==> src/rtl/cla_word_sequencer_pkg.sv <==
// Shared types and helpers for the multi-word CLA sequencer.
// Build option: CLA_SEQ_SUBTRACT_EN enables per-packet subtraction.
package cla_pkg;

  localparam int DATA_W = 32;

  typedef enum logic {
    IDLE,
    BUSY
  } state_t;

  function automatic logic ovf_f(
    input logic a_msb,
    input logic b_msb,
    input logic s_msb
  );
    return (a_msb == b_msb) && (s_msb != a_msb);
  endfunction

endpackage

==> src/rtl/cla_seq_out_reg.sv <==
// One-deep valid/ready result register for the CLA sequencer.
// Holds sum word and packet flags until the consumer takes them.
module cla_seq_out_reg #(
  parameter int DATA_W = 32
) (
  input  logic              clk,
  input  logic              rst_n,
  input  logic              i_load,
  input  logic [DATA_W-1:0] i_s,
  input  logic              i_last,
  input  logic              i_cout,
  input  logic              i_ovf,
  input  logic              i_err,
  input  logic              i_ready,
  output logic              o_valid,
  output logic [DATA_W-1:0] o_s,
  output logic              o_last,
  output logic              o_cout,
  output logic              o_ovf,
  output logic              o_err,
  output logic              o_free
);

  logic              r_valid;
  logic [DATA_W-1:0] r_s;
  logic              r_last;
  logic              r_cout;
  logic              r_ovf;
  logic              r_err;

  always_ff @(posedge clk or negedge rst_n) begin
    if (!rst_n) begin
      r_valid <= 1'b0;
      r_s     <= '0;
      r_last  <= 1'b0;
      r_cout  <= 1'b0;
      r_ovf   <= 1'b0;
      r_err   <= 1'b0;
    end else if (i_load) begin
      r_valid <= 1'b1;
      r_s     <= i_s;
      r_last  <= i_last;
      r_cout  <= i_cout;
      r_ovf   <= i_ovf;
      r_err   <= i_err;
    end else if (i_ready) begin
      r_valid <= 1'b0;
    end
  end

  assign o_free  = !r_valid || i_ready;
  assign o_valid = r_valid;
  assign o_s     = r_s;
  assign o_last  = r_last;
  assign o_cout  = r_cout;
  assign o_ovf   = r_ovf;
  assign o_err   = r_err;

endmodule

==> src/rtl/cla_word_sequencer.sv <==
// Chains one 32-bit CLA across multi-word operands, LS word first.
// Build option: CLA_SEQ_SUBTRACT_EN adds in_sub (A - B per packet).
module cla_word_sequencer #(
  parameter int DATA_W    = cla_pkg::DATA_W,
  parameter int MAX_WORDS = 8,
  parameter int CNT_W     = $clog2(MAX_WORDS)
) (
  input  logic              clk,
  input  logic              rst_n,
`ifdef CLA_SEQ_SUBTRACT_EN
  input  logic              in_sub,
`endif
  input  logic              in_valid,
  output logic              in_ready,
  input  logic [DATA_W-1:0] in_a,
  input  logic [DATA_W-1:0] in_b,
  input  logic              in_last,
  output logic [DATA_W-1:0] cla_a,
  output logic [DATA_W-1:0] cla_b,
  output logic              cla_cin,
  input  logic [DATA_W-1:0] cla_s,
  input  logic              cla_cout,
  output logic              out_valid,
  input  logic              out_ready,
  output logic [DATA_W-1:0] out_s,
  output logic              out_last,
  output logic              out_cout,
  output logic              out_ovf,
  output logic              out_err
);

  import cla_pkg::*;

  state_t           r_state;
  logic             r_carry;
  logic [CNT_W-1:0] r_cnt;
  logic             w_sub;
  logic             w_free;
  logic             w_acc;
  logic             w_force;
  logic             w_end;
  logic             w_ovf;

`ifdef CLA_SEQ_SUBTRACT_EN
  logic r_sub;

  // Operation is latched from the first word and held for the packet.
  assign w_sub = (r_state == IDLE) ? in_sub : r_sub;

  always_ff @(posedge clk or negedge rst_n) begin
    if (!rst_n) begin
      r_sub <= 1'b0;
    end else if (w_acc && r_state == IDLE) begin
      r_sub <= in_sub;
    end
  end
`else
  assign w_sub = 1'b0;
`endif

  assign cla_a   = in_a;
  assign cla_b   = w_sub ? ~in_b : in_b;
  assign cla_cin = (r_state == IDLE) ? w_sub : r_carry;

  assign in_ready = w_free;
  assign w_acc    = in_valid && w_free;
  assign w_force  = (r_cnt == CNT_W'(MAX_WORDS - 1));
  assign w_end    = in_last || w_force;
  assign w_ovf    = ovf_f(in_a[DATA_W-1], cla_b[DATA_W-1],
                          cla_s[DATA_W-1]);

  always_ff @(posedge clk or negedge rst_n) begin
    if (!rst_n) begin
      r_state <= IDLE;
      r_carry <= 1'b0;
      r_cnt   <= '0;
    end else if (w_acc) begin
      if (w_end) begin
        r_state <= IDLE;
        r_carry <= 1'b0;
        r_cnt   <= '0;
      end else begin
        r_state <= BUSY;
        r_carry <= cla_cout;
        r_cnt   <= r_cnt + CNT_W'(1);
      end
    end
  end

  cla_seq_out_reg #(
    .DATA_W (DATA_W)
  ) u_out (
    .clk     (clk),
    .rst_n   (rst_n),
    .i_load  (w_acc),
    .i_s     (cla_s),
    .i_last  (w_end),
    .i_cout  (w_end && cla_cout),
    .i_ovf   (w_end && w_ovf),
    .i_err   (w_force && !in_last),
    .i_ready (out_ready),
    .o_valid (out_valid),
    .o_s     (out_s),
    .o_last  (out_last),
    .o_cout  (out_cout),
    .o_ovf   (out_ovf),
    .o_err   (out_err),
    .o_free  (w_free)
  );

endmodule
==> config.mk <==
export PLATFORM = ihp-sg13g2
export DESIGN_NAME = cla_word_sequencer
export DESIGN_NICKNAME = d
export VERILOG_FILES = /design/src/rtl/cla_word_sequencer_pkg.sv /design/src/rtl/cla_seq_out_reg.sv /design/src/rtl/cla_word_sequencer.sv
export SDC_FILE = /design/constraint.sdc
export NUM_CORES = 1
export LEC_CHECK = 0
export BUFFER_PORTS_ARGS = -buffer_cell sg13g2_buf_2
export CAP_MARGIN = 15
export CORE_MARGIN = 20
export CORE_UTILIZATION = 32
export DETAILED_ROUTE_END_ITERATION = 8
export GPL_TIMING_DRIVEN = 0
export MAX_ROUTING_LAYER = Metal4
export PLACE_DENSITY = 0.71
export RECOVER_POWER = 50
export SLEW_MARGIN = 20
export SYNTH_ARGS = -nofsm -noshare
export SYNTH_HDL_FRONTEND = slang
export SYNTH_SLANG_ARGS = --single-unit
==> constraint.sdc <==
create_clock -name clk -period 0.9 [get_ports clk]
set_input_delay 0.27 -clock clk [delete_from_list [all_inputs] [get_ports clk]]
set_output_delay 0.27 -clock clk [all_outputs]
set_load 0.02 [all_outputs]
### After elaboration in Yosys (flattened, before gate mapping)

Index checks and enable logic that the tools add are counted.

| operators by class | value |
|---|---|
| $add $sub $neg | 1 |
| equal/unequal tests | 3 |
| mux-type cells | 6 |
| reductions and logical operators | 10 |

Operator list:

| kind | count |
|---|---|
| logical AND 1 bit | 5 |
| two-way mux 1 bit | 5 |
| adder 3 x 1 -> 3 bit, second input constant | 1 |
| equality test 3 bit, second input constant | 1 |
| two-way mux 3 bit | 1 |
| logical NOT 1 bit | 2 |
| logical OR 1 bit | 2 |
| nonzero test 2 bit | 1 |
| equality test 1 bit | 1 |
| inequality test 1 bit | 1 |

| storage, ports and cells | value |
|---|---|
| bits in registers | 42 |
| bits of input ports | 102 |
| output and inout port bits | 103 |
| logic and storage cells | 29 |

### Logic depth before layout (Yosys ltp)

Gate-level depths: netlist (run 1).

| depth | value |
|---|---|
| depth in word-level cells | 4 |
| gate-level depth with buffers | 7 |
| depth with buffers taken out | 4 |

### By module

From an unflattened synthesis (run 1), not the netlist that was laid out.

| second synthesis, totals | value |
|---|---|
| cell total of the unflattened synthesis | 176 |
| area total of the unflattened synthesis | 3639.6 um^2 |

Modules (own cells, without submodules):

| module | instances | cells each | area an instance (um^2) | sequential area each (um^2) |
|---|---|---|---|---|
| cla_seq_out_reg | 1 | 79 | 2678.1 | 1812.6 |
| cla_word_sequencer | 1 | 97 | 961.6 | 244.9 |

### Worst setup path after synthesis (run 1)

OpenSTA, ideal clock, no wires.

| path | value |
|---|---|
| path kind | in2reg |
| start | in out_ready |
| end | reg u_out.r_s[1] (netlist: u_out.o_s[1]) |
| library setup time | 117 ps |
| arrival | 887 ps |
| data required time | 783 ps |
| setup slack | -104 ps |
| cell stages on the path | 6 |
| buffers on the path | 3 |
| cell sequence | nand2b_2 -> and2_1 -> buf_4 -> buf_16 -> buf_16 -> mux2_1 |

| between the ends | value |
|---|---|
| word-level cells in the longest chain between the ends | 2 |

Ends and longest elaborated chain:

| item | RTL line | source |
|---|---|---|
| start, declared | cla_word_sequencer.sv:24 | `input logic out_ready,` |
| logical OR 1 bit | cla_seq_out_reg.sv:51 | `assign o_free = !r_valid \|\| i_ready;` |
| logical AND 1 bit | cla_word_sequencer.sv:66 | `assign w_acc = in_valid && w_free;` |
| end signal, assigned | cla_seq_out_reg.sv:41 | `r_s <= i_s;` |
| end, declared | cla_seq_out_reg.sv:25 | `logic [DATA_W-1:0] r_s;` |

No other way between the ends.
A chain may end at the register's enable or synchronous reset.

### Worst setup path after layout (run 1)

| path | value |
|---|---|
| start | reg u_out.r_valid (netlist: u_out.o_valid) |
| end | reg u_out.r_s[1] (netlist: u_out.o_s[1]) |

| between the ends | value |
|---|---|
| word-level cells in the longest chain between the ends | 3 |

Ends and longest elaborated chain:

| item | RTL line | source |
|---|---|---|
| start, declared | cla_seq_out_reg.sv:24 | `logic r_valid;` |
| start signal, assigned | cla_seq_out_reg.sv:33 | `r_valid <= 1'b0;` |
| start signal, assigned | cla_seq_out_reg.sv:40 | `r_valid <= 1'b1;` |
| start signal, assigned | cla_seq_out_reg.sv:47 | `r_valid <= 1'b0;` |
| logical NOT 1 bit | cla_seq_out_reg.sv:51 |  |
| logical OR 1 bit | cla_seq_out_reg.sv:51 |  |
| logical AND 1 bit | cla_word_sequencer.sv:66 |  |

No other way between the ends.

==> results of run 1 <==
==> layout make-up <==
cell class / count / area [sq um] / area share (%)
plain buffers: 68 / 602.4 / 11.16
clock buffers: 9 / 130.6 / 2.421
clock inverters: 6 / 32.66 / 0.6052
inverters: 1 / 5.443 / 0.1009
multi-input cells: 67 / 941.7 / 17.45
flip-flops and latches: 42 / 2059 / 38.16
repair buffers: 162 / 1624 / 30.09
==> kinds of logic after synthesis <==
logic type / count (synthesis)
multiplexers: 33
flip-flops: 42
AND/OR/NAND/NOR: 23
buffers and inverters: 70
AO/OA/AOI/OAI: 11
==> critical path, stage by stage (launching register included) <==
cell and delay [ns]:
dfrbpq_2 0.20, nand2b_2 0.04, and2_2 0.16, buf_16 0.10, buf_16 0.06, buf_16 0.06
buf_16 0.07, mux2_1 0.15
==> layout by cell type, fill, tap and decap left out <==
cell type	n
mux2_1	33
inv_1	7
and2_2	1
nand2_2	2
buf_1	73
a22oi_1	1
nand2b_1	1
dfrbpq_1	41
nand2b_2	1
a21o_1	3
nand2_1	4
nor2b_1	3
nand3_1	2
buf_8	8
o21ai_1	4
nor3_1	3
a21oi_2	3
buf_2	143
buf_16	4
nor2_1	2
nor2_2	1
dfrbpq_2	1
nor2b_2	1
buf_4	11
and2_1	2
==> per-stage QoR <==
stage / instances / setup TNS, ns
after floorplan: 179 / -1.837
after global placement: 321 / -8.811
after detailed placement: 334 / -18.53
after CTS: 355 / -0.5825
after global routing: 355 / -1.255
final: 355 / -0.4450
==> worst max-delay path by stage <==
stage / slack [ns] / cells after the start / start / end
after detailed placement: -0.74 / 9 / out_ready / u_out.o_s[1]$_DFFE_PN0P_
after CTS: -0.06 / 8 / u_out.o_valid$_DFFE_PN0P_ / u_out.o_s[1]$_DFFE_PN0P_
after floorplan: -0.1 / 6 / out_ready / u_out.o_s[1]$_DFFE_PN0P_
after global placement: -0.15 / 7 / out_ready / u_out.o_s[6]$_DFFE_PN0P_
after global routing: -0.1 / 3 / u_out.o_valid$_DFFE_PN0P_ / out_valid
final: -0.05 / 7 / u_out.o_valid$_DFFE_PN0P_ / u_out.o_s[1]$_DFFE_PN0P_
==> report_power, final <==
| group | switching (mW) | internal [mW] | total (mW) |
|---|---|---|---|
| Combinational | 0.530 | 0.558 | 1.09 |
| Sequential | 0.104 | 2.84 | 2.95 |
| Clock | 0.425 | 0.387 | 0.813 |
| Total | 1.06 | 3.79 | 4.85 |
==> routing by layer <==
layer | global-route usage (%) | part of all wire [%] | vias up
Metal5 | - | 0 | -
Metal4 | 0 | 1.4 | 0
Metal1 | - | - | 912
Metal3 | 11.90 | 49 | 27
Metal2 | 16.04 | 50 | 807
==> cell usage after synthesis <==
master	count	area, sq um
nor2_1	3	21.77
buf_4	1	14.52
o21ai_1	4	36.29
nand2_2	1	10.89
nor2b_1	4	36.29
a22oi_1	1	10.85
nor3_1	3	27.22
buf_8	2	47.17
a21o_1	3	38.10
dfrbpq_1	42	2058
and2_1	3	27.22
mux2_1	33	598.8
a21oi_1	3	27.22
nand2b_2	1	14.52
nand2b_1	1	9.072
buf_16	2	90.72
inv_1	1	5.443
buf_1	64	464.5
nand2_1	5	36.29
nand3_1	2	18.14
==> timing repair <==
action,4_1_cts,5_1_grt
pin swaps,1,2
gates resized for setup,18,17
setup endpoints to repair,38,34
setup buffers,6,1
hold buffers,0,0
gates cloned,0,0
endpoints found under the hold margin,0,0
==> run summary, run 1 <==
Post-route setup slack: -0.05007 ns
Mean Syn Cell Area: 20.07 sq um
Max-fanout violation count: 0
DR iter-0 viols: 65
Post-DP Area: 4975 sq um
Routability cong.: 0.8342
Setup violations, final: 15
Post-synthesis xor/xnor area fraction: 0%
Number of global-route vias before repair: 1,912
WHS Endpoint: r_cnt[2]$_DFFE_PN0P_
Share of the clock period used by the worst path: 105.6%
DR WL Metal4: 156 um
Die area: 21,300 sq um
Area Growth Syn to Fin: 50.20%
RSZ-0062 raised after global routing: true
Reg-to-Reg Start: u_out.o_valid$_DFFE_PN0P_
Post-layout minimum cycle time: 0.9501 ns
Worst hold path type: input port to flip-flop
Worst-skew pair later-pin latency: 0.23 ns
R2R Setup Slk: -0.05 ns
Dpl hpwl: 9576 um
Final core occ: 50.07%
R2r worst-path depth: 7
Number of flip-flops in the largest register: 32
Compound-Gate Fraction of Synth Area: 3.130%
Core area: 10,780 sq um
Clock Sinks: 42
CP max FO: 8
Design Area, Final: 5396 sq um
CTS tree: done
Worst hold slack: 0.2132 ns
Yosys reg bits: 42
Number of distinct library cells after synthesis: 20
Mapped Cells: 179
Total grt overflow: 0
Worst EP required: 1.01 ns
Worst endpoint data arrival time: 1.06 ns
Clock Path Buffers: 2
First-pass GRT wire length: 15,540 um
Mapped Nets: 281
Clk pin slew, worst setup/hold paths: 0.05 ns
Io pins: 205
Overall Power: 4.847 mW
Failing checks: setup timing
Well Taps: 0
Sequential area share after synthesis: 57.27%
Yosys synthesis warning count: 1
Root buffer cell: buf_4
Synthesized-area fraction occupied by and/or/nand/nor cells: 5.606%
Mux contribution to synthesized area: 16.67%
CP startpoint kind: flip-flop
Metal3 wire len: 5427 um
Max Clk Rate: 1053 MHz
Max Slew Vio Count: 0
Synth Cell Area: 3593 sq um
Hold Path Cell Cnt: 2
H-tree levels: 3
WL Metal2: 5532 um
Die Wd: 146.0 um
Leakage: 380.8 nW
Max-Cap Viols: 0
Setup CP Type: flip-flop to flip-flop
Worst R2R End: u_out.o_s[1]$_DFFE_PN0P_
IO Port Bufs: 142
Largest family of logic cells by synthesized area: buffers and inverters
ANT cells: 0
Largest net degree at the start of global routing: 9
Vias per inst: 4.918
Initial antenna violation count: 0
Skew final: 0.002660 ns
Initial Util: 33.33%
Status: finished with violations
Pwr Density: 898.2 nW/um^2
VDD IR max: 0.009630 V
DR DRC count: 0
DR vias: 1,746
Post-route ant nets: 0
Slew headroom: 90.92%
Final wirelength: 11,120 um
Drt wl/cell: 31.31 um
Fillers: 617
TritonRoute pass-1 iters: 4
Share of layout cells above drive strength 1: 49.58%
Core Rows: 27
Endpoints failing hold: 0
Chip height: 146.0 um
Total track usage: 9.562%
Tightest Pin Transition: 0.2278 ns
CP endpoint kind: flip-flop
Final net count: 453
Pre-CTS setup slack: -0.7429 ns
Min-delay src: in_last
Cts bufs inserted: 9
(Power assumes the default switching activity.)
==> run 2: changes to the inputs <==
--- a/config.mk
+++ b/config.mk
@@ -8,11 +8,11 @@
 export BUFFER_PORTS_ARGS = -buffer_cell sg13g2_buf_2
 export CAP_MARGIN = 15
 export CORE_MARGIN = 20
-export CORE_UTILIZATION = 32
+export CORE_UTILIZATION = 35
 export DETAILED_ROUTE_END_ITERATION = 8
 export GPL_TIMING_DRIVEN = 0
 export MAX_ROUTING_LAYER = Metal4
-export PLACE_DENSITY = 0.71
+export PLACE_DENSITY = 0.77
 export RECOVER_POWER = 50
 export SLEW_MARGIN = 20
 export SYNTH_ARGS = -nofsm -noshare
==> run 2 against run 1 <==
The run still ends with setup timing unresolved. Hold slack better by 0.00052 ns. Utilization increased by 4.4 points. Sequential share of layout area hardly changed. Sequential power barely moved. Global-route usage up 0.35 points. Clock-buffer cell count did not move. Clock skew grew 0.0020 ns. Non-clock buffer count is 1 higher. Register-to-register slack is essentially flat. Total power barely moved. Critical path type unchanged. Highest routed layer unchanged.
==> run summary, run 2 (synthesis results as in run 1) <==
Failing checks: setup timing
DR WL Metal4: 26 um
WL Metal2: 5022 um
TritonRoute pass-1 iters: 4
Setup violations, final: 17
Max-Cap Viols: 0
Worst-skew pair later-pin latency: 0.23 ns
Final cell count without fillers: 356
Max Clk Rate: 1041 MHz
Max Slew Vio Count: 0
Most common cell after layout, fill and taps aside: buf_1
Share of the clock period used by the worst path: 106.7%
Post-layout minimum cycle time: 0.9602 ns
Hold_buf cts: 0
CP max FO: 8
DR iter-0 viols: 52
Vias per inst: 4.691
First-pass GRT wire length: 14,880 um
Number of flip-flops in the largest register: 32
Most frequent cells in the layout: buf_1, buf_2, dfrbpq_1
Area Growth Syn to Fin: 50.15%
CTS tree: done
Clock Path Buffers: 2
Io pins: 205
Initial antenna violation count: 0
Worst endpoint data arrival time: 1.07 ns
Dpl cells: 334
Tightest Pin Transition: 0.2238 ns
Max-fanout violation count: 0
Die area: 19,970 sq um
Multi-input gate area: 938.0 sq um
Total grt overflow: 0
CP endpoint kind: flip-flop
Fillers: 555
Number of global-route vias before repair: 1,910
Well Taps: 0
VDD IR max: 0.008373 V
Final core occ: 54.45%
Clock Sinks: 42
TNS Setup: -0.5164 ns
Die Wd: 141.3 um
DR vias: 1,670
IO Port Bufs: 142
Chip height: 141.3 um
Initial Util: 36.26%
Total track usage: 9.913%
H-tree levels: 3
Setup CP Type: flip-flop to flip-flop
Clk pin slew, worst setup/hold paths: 0.05 ns
Highest metal used: Metal4
Share of layout cells above drive strength 1: 36.52%
Post-route setup slack: -0.06025 ns
Endpoints failing hold: 0
Cts bufs inserted: 9
Core Rows: 26
CP startpoint kind: flip-flop
Status: finished with violations
Metal3 wire len: 5827 um
Core area: 9907 sq um
Worst EP required: 1.01 ns
Pwr Density: 898.6 nW/um^2
Dpl hpwl: 9208 um
Pre-CTS setup slack: -0.7383 ns
DR DRC count: 0
RSZ-0062 raised after global routing: true
Post-route ant nets: 0
Routability cong.: 0.8823
Leakage: 324.4 nW
Root buffer cell: buf_4
ANT cells: 0
Final net count: 454
Largest net degree at the start of global routing: 9
Worst hold path type: input port to flip-flop
Register area: 2061 sq um
Final wirelength: 10,880 um
Slew headroom: 91.08%
Skew final: 0.004650 ns
Drt wl/cell: 30.55 um
[run 2: changes by cell type in the layout (fill, tap and decap cells not counted), sizes merged]
cell | before | now
buf | 239 | 240
[run 2: layout make-up]
cell class                      instances  area share (%)
Multi-Input combinational cell         67           17.39
Sequential cell                        42           38.21
Clock inverter                          6          0.6054
Inverter                                1          0.1009
Buffer                                 68           11.17
Clock buffer                            9           2.422
Timing Repair Buffer                  163           30.10
[run 2: metal layers]
layer   GRT usage, %  vias up
Metal2         15.33      748
Metal5             -        -
Metal3         13.29        8
Metal4             0        0
Metal1             -      914
[run 2: worst paths after layout]
path | startpoint | to | slack, ns | cells past startpoint
worst min register to register | u_out.o_cout$_DFFE_PN0P_ | u_out.o_cout$_DFFE_PN0P_ | 0.29 | 2
worst min-delay path | in_last | r_cnt[1]$_DFFE_PN0P_ | 0.21 | 2
worst max register to register | u_out.o_valid$_DFFE_PN0P_ | u_out.o_s[2]$_DFFE_PN0P_ | -0.06 | 8
max in group asynchronous | rst_n | u_out.o_s[24]$_DFFE_PN0P_ | 0.21 | 3
min in group asynchronous | rst_n | r_cnt[2]$_DFFE_PN0P_ | 0.39 | 2
worst max-delay path | u_out.o_valid$_DFFE_PN0P_ | u_out.o_s[2]$_DFFE_PN0P_ | -0.06 | 8
[run 2: worst max-delay path, cell delays in order (launching register included)]
cell and delay [ns]:
dfrbpq_2 0.20, nand2b_2 0.06, and2_1 0.09, buf_8 0.08, buf_16 0.07, buf_16 0.07
buf_16 0.07, buf_16 0.07, mux2_1 0.12
[run 2: through the flow]
step | hold slack [ns] | area, sq um | power (mW)
floorplan | 0.2750 | 3593 | 3.516
global placement | 0.2745 | 4881 | 3.937
detailed placement | 0.2773 | 4975 | 3.973
CTS | 0.2069 | 5318 | 4.854
global route | 0.2027 | 5394 | 5.038
finish | 0.2137 | 5394 | 4.847
[run 2: timing repair]
| item | CTS | global route |
|---|---|---|
| gates resized for setup | 16 | 19 |
| pin swaps | 1 | 1 |
| endpoints found under the setup margin | 31 | 37 |
| endpoints found under the hold margin | 0 | 0 |
| setup buffers | 5 | 3 |
[run 2: report_power, final]
part	switching [mW]	internal [mW]	total, mW
Sequential	0.104	2.84	2.95
Combinational	0.522	0.558	1.08
Clock	0.433	0.387	0.821
==> run 3: changes to the inputs <==
--- a/config.mk
+++ b/config.mk
@@ -14,6 +14,7 @@
 export MAX_ROUTING_LAYER = Metal4
 export PLACE_DENSITY = 0.77
 export RECOVER_POWER = 50
+export SKIP_LAST_GASP = 1
 export SLEW_MARGIN = 20
 export SYNTH_ARGS = -nofsm -noshare
 export SYNTH_HDL_FRONTEND = slang
==> run 3 against run 2 <==
The run still ends with setup timing unresolved. Combinational power about the same. Sequential share of layout area is 0.17 points higher. Wire length down 0.34%. Flip-flop and latch count stayed put. Worst setup slack gained 0.0045 ns. Clock power about the same. Critical path type unchanged.
==> run summary, run 3 (synthesis results as in run 1) <==
Min-delay src: in_last
Status: finished with violations
CP max FO: 8
Well Taps: 0
Max-Cap Viols: 0
Fillers: 558
Core area: 9907 sq um
Worst setup path startpoint: u_out.o_valid$_DFFE_PN0P_
VDD IR max: 0.008373 V
CTS tree: done
Pwr Density: 901.1 nW/um^2
Vias per inst: 4.677
Slowest-stage cell, CP: dfrbpq_2
Die Wd: 141.3 um
Initial antenna violation count: 0
Initial Util: 36.26%
Routability cong.: 0.8823
Worst hold slack: 0.2136 ns
Largest net degree at the start of global routing: 9
CP startpoint kind: flip-flop
TritonRoute pass-1 iters: 4
Max Slew Vio Count: 0
Design Area, Final: 5371 sq um
Cts bufs inserted: 9
Clk pin slew, worst setup/hold paths: 0.05 ns
Tightest Pin Transition: 0.2238 ns
Multi-input gate area: 938.0 sq um
Dpl hpwl: 9208 um
CP cell instances: nand2b_2, and2_1, buf_8, buf_16, buf_16, buf_16, buf_16, mux2_1
CP endpoint kind: flip-flop
DR iter-0 viols: 49
Failing checks: setup timing
Slew headroom: 91.08%
CP max stage delay: 0.20 ns
Worst-skew pair later-pin latency: 0.23 ns
Setup CP Type: flip-flop to flip-flop
Final net count: 454
Die area: 19,970 sq um
Endpoints failing hold: 0
Post-layout minimum cycle time: 0.9557 ns
Worst EP required: 1.01 ns
Post-route ant nets: 0
IO Port Bufs: 142
Most common cell after layout, fill and taps aside: buf_1
Number of global-route vias before repair: 1,910
Worst path buffer plus inverter count: 5
First-pass GRT wire length: 14,880 um
Post-DP Area: 4975 sq um
Drt wl/cell: 30.44 um
Share of layout cells above drive strength 1: 36.24%
Skew final: 0.004714 ns
Chip height: 141.3 um
Register area: 2061 sq um
Total grt overflow: 0
Setup violations, final: 17
Total track usage: 9.913%
Most frequent cells in the layout: buf_1, buf_2, dfrbpq_1
Number of flip-flops in the largest register: 32
DR DRC count: 0
Area Growth Syn to Fin: 49.49%
Post-route setup slack: -0.05573 ns
Largest delay contributor family on the critical path: buffers and inverters
Worst hold path type: input port to flip-flop
Reg-to-Reg Start: u_out.o_valid$_DFFE_PN0P_
Clock Sinks: 42
Max Clk Rate: 1046 MHz
Final wirelength: 10,840 um
Hold_buf cts: 0
H-tree levels: 3
Core Rows: 26
Max-fanout violation count: 0
Worst endpoint data arrival time: 1.07 ns
ANT cells: 0
Clock Path Buffers: 2
Io pins: 205
DR vias: 1,665
Most numerous cell on the critical path: buf_16
Leakage: 324.8 nW
RSZ-0062 raised after global routing: true
Overall Power: 4.839 mW
Share of the clock period used by the worst path: 106.2%
Root buffer cell: buf_4
## run 3: power breakdown
group | internal (mW) | total [mW] | switching, mW
clock | 0.387 | 0.821 | 0.433
combinational | 0.552 | 1.07 | 0.521
sequential | 2.84 | 2.95 | 0.104
## run 3: layer usage
layer   global-route usage (%)  routed length, um
Metal2                   15.33               5012
Metal3                   13.29               5799
Metal4                       0                 26
Metal5                       -                  0
## run 3: cell type report
type	instances	area share [%]
sequential	42	38.38
timing repair buffer	163	29.80
multi-input combinational	67	17.47
buffer	68	11.22
clock buffer	9	2.432
clock inverter	6	0.6081
inverter	1	0.1014
## run 3: repair_timing
action                                  in CTS  in global routing
setup buffers                                5                  3
endpoints found under the setup margin      31                 38
resized for setup                           15                 18
pin swaps                                    1                  1
## run 3: stage by stage
step / setup WS [ns] / instances / utilization (%) / setup TNS, ns
2_1_floorplan: -0.09852 / 179 / - / -1.837
3_3_place_gp: -0.1556 / 321 / 49.27 / -9.268
3_5_place_dp: -0.7383 / 334 / 50.22 / -15.07
4_1_cts: -0.04746 / 354 / 53.66 / -0.3806
5_1_grt: -0.1032 / 356 / 54.21 / -1.801
6_report: -0.05573 / 356 / 54.21 / -0.6166
## run 3: worst paths after layout
check	endpoint	slack [ns]	cells after the start
setup / recovery	u_out.o_s[2]$_DFFE_PN0P_	-0.06	8
hold / removal	r_cnt[1]$_DFFE_PN0P_	0.21	2
setup reg to reg	u_out.o_s[2]$_DFFE_PN0P_	-0.06	8
hold reg to reg	u_out.o_cout$_DFFE_PN0P_	0.29	2
max in group asynchronous	u_out.o_s[24]$_DFFE_PN0P_	0.21	3
min in group asynchronous	r_cnt[2]$_DFFE_PN0P_	0.39	2
